### src/rtl/yuv_stream_arbiter.sv
// Packet round-robin arbiter feeding one YUV422->444 converter.
// A 2-entry skid buffer decouples s_tready from m_tready.
module yuv_stream_arbiter #(
  parameter int N_SRC      = 2,
  parameter int DATA_WIDTH = 64,
  parameter int DEST_WIDTH = 1
) (
  input  logic                          aclk,
  input  logic                          aresetn,
  input  logic                          arb_en,
  input  logic [N_SRC-1:0]              s_tvalid,
  output logic [N_SRC-1:0]              s_tready,
  input  logic [N_SRC*DATA_WIDTH-1:0]   s_tdata,
  input  logic [N_SRC*DATA_WIDTH/8-1:0] s_tkeep,
  input  logic [N_SRC*DATA_WIDTH/8-1:0] s_tstrb,
  input  logic [N_SRC-1:0]              s_tlast,
  output logic                          m_tvalid,
  input  logic                          m_tready,
  output logic [DATA_WIDTH-1:0]         m_tdata,
  output logic [DATA_WIDTH/8-1:0]       m_tkeep,
  output logic [DATA_WIDTH/8-1:0]       m_tstrb,
  output logic                          m_tlast,
  output logic [DEST_WIDTH-1:0]         m_tdest,
  output logic                          busy,
  output logic [DEST_WIDTH-1:0]         grant_id
);

  localparam int KW = DATA_WIDTH / 8;
  localparam int EW = DATA_WIDTH + 2 * KW + 1 + DEST_WIDTH;

  if (DEST_WIDTH < $clog2(N_SRC)) begin : g_bad_dest
    $error("DEST_WIDTH too small for N_SRC");
  end

  typedef enum logic {
    IDLE,
    LOCKED
  } state_t;

  state_t                r_state;
  state_t                w_state_nxt;
  logic [DEST_WIDTH-1:0] r_grant;
  logic [DEST_WIDTH-1:0] w_grant_nxt;
  logic                  w_found;
  logic [1:0]            r_cnt;
  logic [EW-1:0]         r_mem0;
  logic [EW-1:0]         r_mem1;
  logic [EW-1:0]         w_in;
  logic                  w_rdy;
  logic                  w_push;
  logic                  w_pop;
  logic                  w_valid_g;
  logic                  w_last_g;
  logic [DATA_WIDTH-1:0] w_data_g;
  logic [KW-1:0]         w_keep_g;
  logic [KW-1:0]         w_strb_g;

  // ready comes only from registered state, never from m_tready
  assign w_rdy = (r_state == LOCKED) && (r_cnt != 2'd2);

  always_comb begin
    w_valid_g = 1'b0;
    w_last_g  = 1'b0;
    w_data_g  = '0;
    w_keep_g  = '0;
    w_strb_g  = '0;
    s_tready  = '0;
    for (int i = 0; i < N_SRC; i++) begin
      if (r_grant == DEST_WIDTH'(i)) begin
        w_valid_g   = s_tvalid[i];
        w_last_g    = s_tlast[i];
        w_data_g    = s_tdata[i*DATA_WIDTH +: DATA_WIDTH];
        w_keep_g    = s_tkeep[i*KW +: KW];
        w_strb_g    = s_tstrb[i*KW +: KW];
        s_tready[i] = w_rdy;
      end
    end
  end

  assign w_push = w_rdy && w_valid_g;
  assign w_pop  = (r_cnt != 2'd0) && m_tready;
  assign w_in   = {w_data_g, w_keep_g, w_strb_g, w_last_g, r_grant};

  always_comb begin
    w_state_nxt = r_state;
    w_grant_nxt = r_grant;
    w_found     = 1'b0;
    unique case (r_state)
      IDLE: begin
        if (arb_en && |s_tvalid) begin
          // search starts just past the last winner
          for (int k = 1; k <= N_SRC; k++) begin
            for (int i = 0; i < N_SRC; i++) begin
              if (!w_found && s_tvalid[i] &&
                  ((int'(r_grant) + k) % N_SRC == i)) begin
                w_grant_nxt = DEST_WIDTH'(i);
                w_found     = 1'b1;
              end
            end
          end
          w_state_nxt = LOCKED;
        end
      end
      LOCKED: begin
        if (w_push && w_last_g) begin
          w_state_nxt = IDLE;
        end
      end
    endcase
  end

  always_ff @(posedge aclk or negedge aresetn) begin
    if (!aresetn) begin
      r_state <= IDLE;
      r_grant <= DEST_WIDTH'(N_SRC - 1);
    end else begin
      r_state <= w_state_nxt;
      r_grant <= w_grant_nxt;
    end
  end

  always_ff @(posedge aclk or negedge aresetn) begin
    if (!aresetn) begin
      r_cnt  <= 2'd0;
      r_mem0 <= '0;
      r_mem1 <= '0;
    end else begin
      if (w_push && w_pop) begin
        r_mem0 <= w_in;
      end else if (w_push) begin
        if (r_cnt == 2'd0) begin
          r_mem0 <= w_in;
        end else begin
          r_mem1 <= w_in;
        end
        r_cnt <= r_cnt + 2'd1;
      end else if (w_pop) begin
        r_mem0 <= r_mem1;
        r_cnt  <= r_cnt - 2'd1;
      end
    end
  end

  assign {m_tdata, m_tkeep, m_tstrb, m_tlast, m_tdest} = r_mem0;
  assign m_tvalid = (r_cnt != 2'd0);
  assign busy     = (r_state == LOCKED);
  assign grant_id = r_grant;

endmodule

### config.mk
export PLATFORM = ihp-sg13g2
export DESIGN_NAME = yuv_stream_arbiter
export DESIGN_NICKNAME = d
export VERILOG_FILES = /design/src/rtl/yuv_stream_arbiter.sv
export SDC_FILE = /design/constraint.sdc
export NUM_CORES = 1
export LEC_CHECK = 0
export ABC_AREA = 1
export BUFFER_PORTS_ARGS = -buffer_cell sg13g2_buf_2
export CORE_MARGIN = 25
export CORE_UTILIZATION = 33
export DETAILED_ROUTE_END_ITERATION = 8
export GPL_TIMING_DRIVEN = 0
export HOLD_SLACK_MARGIN = 0.03
export SKIP_CTS_REPAIR_TIMING = 1
export SLEW_MARGIN = 15
export SYNTH_ARGS = -nofsm -noshare
export SYNTH_HDL_FRONTEND = slang
export SYNTH_SLANG_ARGS = --single-unit
### constraint.sdc
create_clock -name aclk -period 1.9 [get_ports aclk]
set_input_delay 0.57 -clock aclk [delete_from_list [all_inputs] [get_ports aclk]]
set_output_delay 0.57 -clock aclk [all_outputs]
set_load 0.005 [all_outputs]
Word level (Yosys, flattened, before mapping). Cells that the tools add are included.

Bits in registers: 168.

Add/subtract/negate cells: 4. Eq/ne operators: 4. Muxes and demuxes: 29. Bitwise logic cells: 5. Reductions and logical operators: 28.

Operators with widths (count): $mux W82 (4); $logic_not A32 Y1 (2); $mux W64 (1); $mux W1 (19); $mux W8 (2); $logic_and A1 B1 Y1 (13); $reduce_and A3 Y1 (2); $eq A2 B2 Y1 const B (2); $mux W2 (2); $reduce_and A2 Y1 (2); $reduce_bool A2 Y1 (2); $reduce_bool A4 Y1 (1); $logic_not A1 Y1 (3); $ne A3 B1 Y1 const B (1); $not A1 Y1 (3); $reduce_bool A3 Y1 (1); $add A1 B1 Y1 const B (2); $add A2 B1 Y2 const B (1); $and A1 B1 Y1 const A (2); $logic_not A2 Y1 (1); $ne A2 B2 Y1 const B (1); $pmux W1 S2 (1); $reduce_or A2 Y1 (1); $sub A2 B1 Y2 const B (1).

Depth between registers and ports, before layout.
Word-level depth: 24. Depth in mapped cells: 12. Mapped depth without buffers: 8.

Least setup slack after synthesis. Ideal clock, no wire load.

Path type: in2reg. Start point: in s_tvalid[1]. End point: reg r_mem0[16]. Setup time: 0.118 ns. Arrival time: 1.226 ns. Data required time: 1.782 ns. Path slack: 0.556 ns. Cell stages on the path: 10. Path buffers: 4. Path through: nand4_1 -> buf_2 -> nand2_2 -> buf_8 -> nand2_2 -> nand2_2 -> buf_8 -> buf_8 -> nand2_1 -> nand2_1.

Cells in the longest elaborated chain, start to end: 5.

RTL lines: from (decl) (line 11) `input logic [N_SRC-1:0] s_tvalid,`; $mux W1 * (line 69) `if (r_grant == DEST_WIDTH'(i)) begin`; $logic_and A1 B1 Y1 * (line 80) `assign w_push = w_rdy && w_valid_g;`; $logic_and A1 B1 Y1 (line 128) `if (w_push && w_pop) begin`; $ne A3 B1 Y1 (no line) or $reduce_bool A3 Y1 (tied branches); $reduce_and A2 Y1 (no line); to (signal assigned) (line 129) `r_mem0 <= w_in;`; to (signal assigned) (line 132) `r_mem0 <= w_in;`; to (signal assigned) (line 138) `r_mem0 <= r_mem1;`; to (decl) (line 46) `logic [EW-1:0] r_mem0;`.

Every way passes the cells marked *; elsewhere a longest branch is shown, timed or not. A chain may end at the register's enable or synchronous reset.

Final worst setup path.
Start point: reg r_grant (netlist: grant_id). End point: out s_tready[0].

Cells in the longest elaborated chain, start to end: 1.

RTL lines: from (decl) (line 42) `logic [DEST_WIDTH-1:0] r_grant;`; from (signal assigned) (line 115) `r_grant <= DEST_WIDTH'(N_SRC - 1);`; from (signal assigned) (line 118) `r_grant <= w_grant_nxt;`; $mux W1 (line 69); to (decl) (line 12) `output logic [N_SRC-1:0] s_tready,`.

No other way between the ends.

==> results.rst <==
.. list-table::
   :header-rows: 1

   * - Metric
     - Value
   * - Status
     - finished, violations left
   * - Violations in the final reports
     - fanout limit
   * - # rows
     - 58
   * - Worst reg2reg path startpoint
     - r_cnt[1]
   * - TNS Setup
     - 0 ns
   * - Port Buffer Count
     - 254
   * - Non-filler instance count after layout
     - 1,540
   * - Library cell appearing most often on the critical path
     - sg13g2_buf_8
   * - Yosys Warn Count
     - 1
   * - Yosys top cell area share
     - 49.9%
   * - Cell family contributing the most delay on the critical path
     - buffers and inverters
   * - NumNets Final
     - 1,702
   * - Latest clock arrival within the worst-skew pair
     - 0.37 ns
   * - Multi-input gate area in the final layout
     - 7070 sq um
   * - Crit path buffers/inverters
     - 6
   * - Routed length on Metal2
     - 25,900 microns
   * - Post-synthesis sequential area ratio
     - 49.9%
   * - Post-detailed-placement half-perimeter wirelength
     - 39,600 microns
   * - Arrival time of the worst setup path
     - 1.21 ns
   * - TritonCTS buffer count
     - 49
   * - Largest net degree at the start of global routing
     - 17
   * - Register clock-pin slew on the reported worst setup and hold paths
     - 0.03 ns
   * - Number of antenna violations at the first check in global routing
     - 0
   * - Pint
     - 12.4 mW
   * - DRC Markers
     - 0
   * - Worst Reg-to-Reg Cells
     - 12
   * - Ratio of final minimum period to clock period
     - 93.9%
   * - Vias in the first global route
     - 9,296
   * - Number of storage elements in the synthesis netlist
     - 168
   * - Min-Delay Endpoint
     - r_mem1[79]
   * - First-pass GRT wire length
     - 70,600 microns
   * - Clock Sink Count
     - 168
   * - GP Congestion
     - 0.562
   * - Worst vdd rail ir drop
     - 10.3 mV
   * - Count of inserted tapcells
     - 0
   * - First-pass detailed-route iteration total
     - 5
   * - Max-slew violation count
     - 0
   * - Post-synth net total
     - 1,278
   * - Normalized max-slew margin
     - 86.5%
   * - Total of endpoints with negative setup slack in the final report
     - 0
   * - Max-fanout violation count
     - 1
   * - Cell breakdown of the critical path
     - inv_4, buf_8, buf_8, buf_8, buf_8, nor3_2, buf_2
   * - Die ar.
     - 74,800 sq um
   * - Worst Skew
     - 0.00635 ns
   * - Count of routing violations after the opening detailed-route iteration
     - 472
   * - Kind of capture point of the worst setup path
     - primary output
   * - Amount of wire on Metal3 after detailed routing
     - 22,300 microns
   * - Total of fill cells in the finished design
     - 3,072
   * - Average wire per standard cell
     - 31.8 microns
   * - Starting density of the core
     - 33.8%
   * - Top post-synthesis cells by area
     - sg13g2_dfrbpq_1, sg13g2_nand2_1, sg13g2_nand3_1
   * - Hold/Removal Path Class
     - reg -> reg
   * - Setup repair after global routing missed its margin
     - false
   * - Number of levels the H-tree was split into
     - 5
   * - Parity-gate share of the synthesized area counting xor and xnor cells
     - 0.0880%
   * - TritonCTS clock tree
     - built
   * - Worst R2R End
     - r_mem1[78]
   * - Endpoints failing hold
     - 0
   * - Post-Place Cells
     - 1,483
   * - Post-Route WL
     - 49,000 microns
   * - Net switching share of the total power
     - 30.2%
   * - Overall Global Routing Usage
     - 8.48%
   * - Max Freq
     - 561 MHz
   * - Synthesis-to-layout area growth
     - 29.1%
   * - Areal power density over the cells
     - 831 nW/um^2
   * - Fraction of layout cells with a size suffix above 1
     - 26.1%
   * - Worst-case setup slack after placement
     - -0.476 ns
   * - Largest driver fanout on the critical path
     - 8
   * - Most frequent standard cell in the layout excluding fill and tap cells
     - sg13g2_nand2_1
   * - Core ar.
     - 48,800 sq um
   * - Global-route congestion overflow total
     - 0
   * - Lkg Pwr
     - 1850 nW
   * - Dominant combinational cell family by area after synthesis
     - simple AND/OR/NAND/NOR gates
   * - Slowest cell on crit path
     - sg13g2_dfrbpq_2
   * - Die H
     - 274 microns
   * - Average footprint of a synthesized cell
     - 14.9 sq um
   * - Number of maximum-capacitance violations
     - 0
   * - Antenna Nets Post-Route
     - 0
   * - Net switching power of the design
     - 5.35 mW
   * - Origin of the worst min-delay path
     - r_mem1[79]
   * - Num ports
     - 255
   * - Portion of netlist area occupied by mux cells
     - 0%
   * - Post-synthesis cell type with the largest combined area
     - sg13g2_dfrbpq_1
   * - Part of the total power dissipated in combinational logic
     - 36.4%
   * - Clock network fraction of total power
     - 21.2%
   * - Detail-routed via count per cell
     - 5.77
   * - Fraction of the mapped netlist area in compound gates
     - 9.18%
   * - Critical path data required time
     - 1.33 ns
   * - Flip-flop and latch area
     - 8230 sq um
   * - Buffer type at the clock tree root
     - sg13g2_buf_8
   * - Simple logic cell fraction of the synthesized area
     - 33.6%
   * - Count of antenna diodes in the layout
     - 0
   * - Wire length on Metal4
     - 774 microns
   * - Post-synthesis cell count
     - 1,110
   * - Start-to-end type of the worst setup path
     - reg -> out
   * - Total vias in the final route
     - 8,880
   * - Actual transition at the worst max-transition pin
     - 0.338 ns
   * - Highest-count cells in the layout ignoring fill and taps
     - sg13g2_nand2_1, sg13g2_buf_2, sg13g2_dfrbpq_1, sg13g2_nand3_1, sg13g2_o21ai_1
   * - Final worst-path setup slack
     - 0.117 ns
   * - Count of distinct cell types in the synthesized netlist
     - 18
   * - R2R Setup Slk
     - 0.22 ns
   * - Final period demand of the worst path
     - 1.78 ns
   * - Number of buffers between clock root and the deepest sink
     - 3
   * - Final non-filler cell area
     - 21,300 sq um
   * - Reg power frac
     - 42.5%
   * - Cell depth of the worst min-delay path
     - 2
   * - Summed instance area of the synthesized netlist
     - 16,500 sq um
   * - Delay contributed by the slowest stage of the critical path
     - 0.22 ns
   * - Horiz. Die Dim
     - 274 microns
   * - DP Area
     - 19,700 sq um
   * - Type of origin of the critical path
     - flop
==> worst min-delay path, delay by kind of cell, from the launching register on <==
| kind | cells | cell delay, ns |
|---|---|---|
| flops | 1 | 0.17 |
| simple gates | 1 | 0.04 |
| compound gates | 1 | 0.04 |
==> power by group through the flow <==
stage	Sequential [mW]	Combinational [mW]	Clock [mW]
2_1_floorplan	7.45	3.88	0
3_5_place_dp	7.55	6.43	0
4_1_cts	7.52	6.47	3.77
5_1_grt	7.63	7.23	3.96
3_3_place_gp	7.54	5.94	0
6_report	7.52	6.43	3.75
==> area by class of cell <==
type | instances | area share [%]
clock buffers | 49 | 7.06
inverters | 5 | 0.162
repair buffers | 373 | 15.1
flip-flops and latches | 168 | 38.7
plain buffers | 93 | 5.63
multi-input cells | 844 | 33.2
clock inverters | 8 | 0.204
==> worst max-delay path by stage <==
stage / start / to / depth (start not counted)
after floorplan: s_tvalid[1] / r_mem0[16] / 10
after global placement: aresetn / r_mem0[17] / 1
after detailed placement: s_tvalid[1] / r_mem0[63] / 13
after CTS: grant_id / s_tready[0] / 7
after global routing: grant_id / s_tready[0] / 7
final: grant_id / s_tready[0] / 7
==> through the flow <==
step,hold slack [ns],utilization [%],total power [mW]
detailed placement,0.281,40.3,14.0
finish,0.289,43.6,17.7
global placement,0.277,38.5,13.5
global route,0.300,43.6,18.8
floorplan,0.268,-,11.3
CTS,0.290,43.4,17.8
==> synth_stat cells, drive strengths merged <==
library cell	number
nand2b	163
nand3	165
inv	5
nor3	2
buf	93
xnor2	1
a21oi	3
nor2b	1
o21ai	164
nand4	3
nand2	338
dfrbpq	168
nor2	4
==> registers in the layout (all words and copies together) (netlist names) <==
name and count:
busy 1, r_mem0 82, r_cnt 2, r_mem1 82
grant_id 1
==> logic make-up (layout without fill, tap and decap cells) <==
logic type	count (synthesis)	after routing
AND/OR/NAND/NOR	676	676
XOR/XNOR	1	1
buffers and inverters	98	528
flip-flops	168	168
AO/OA/AOI/OAI	167	167
==> per-layer routing <==
metal / track usage [%] / vias to the layer above / part of all wire (%)
Metal4: 0.0871 / 0 / 1.6
Metal5: 0 / - / 0
Metal2: 20.7 / 4112 / 53
Metal3: 13.8 / 120 / 46
Metal1: - / 4648 / -
(Power assumes the default switching activity.)
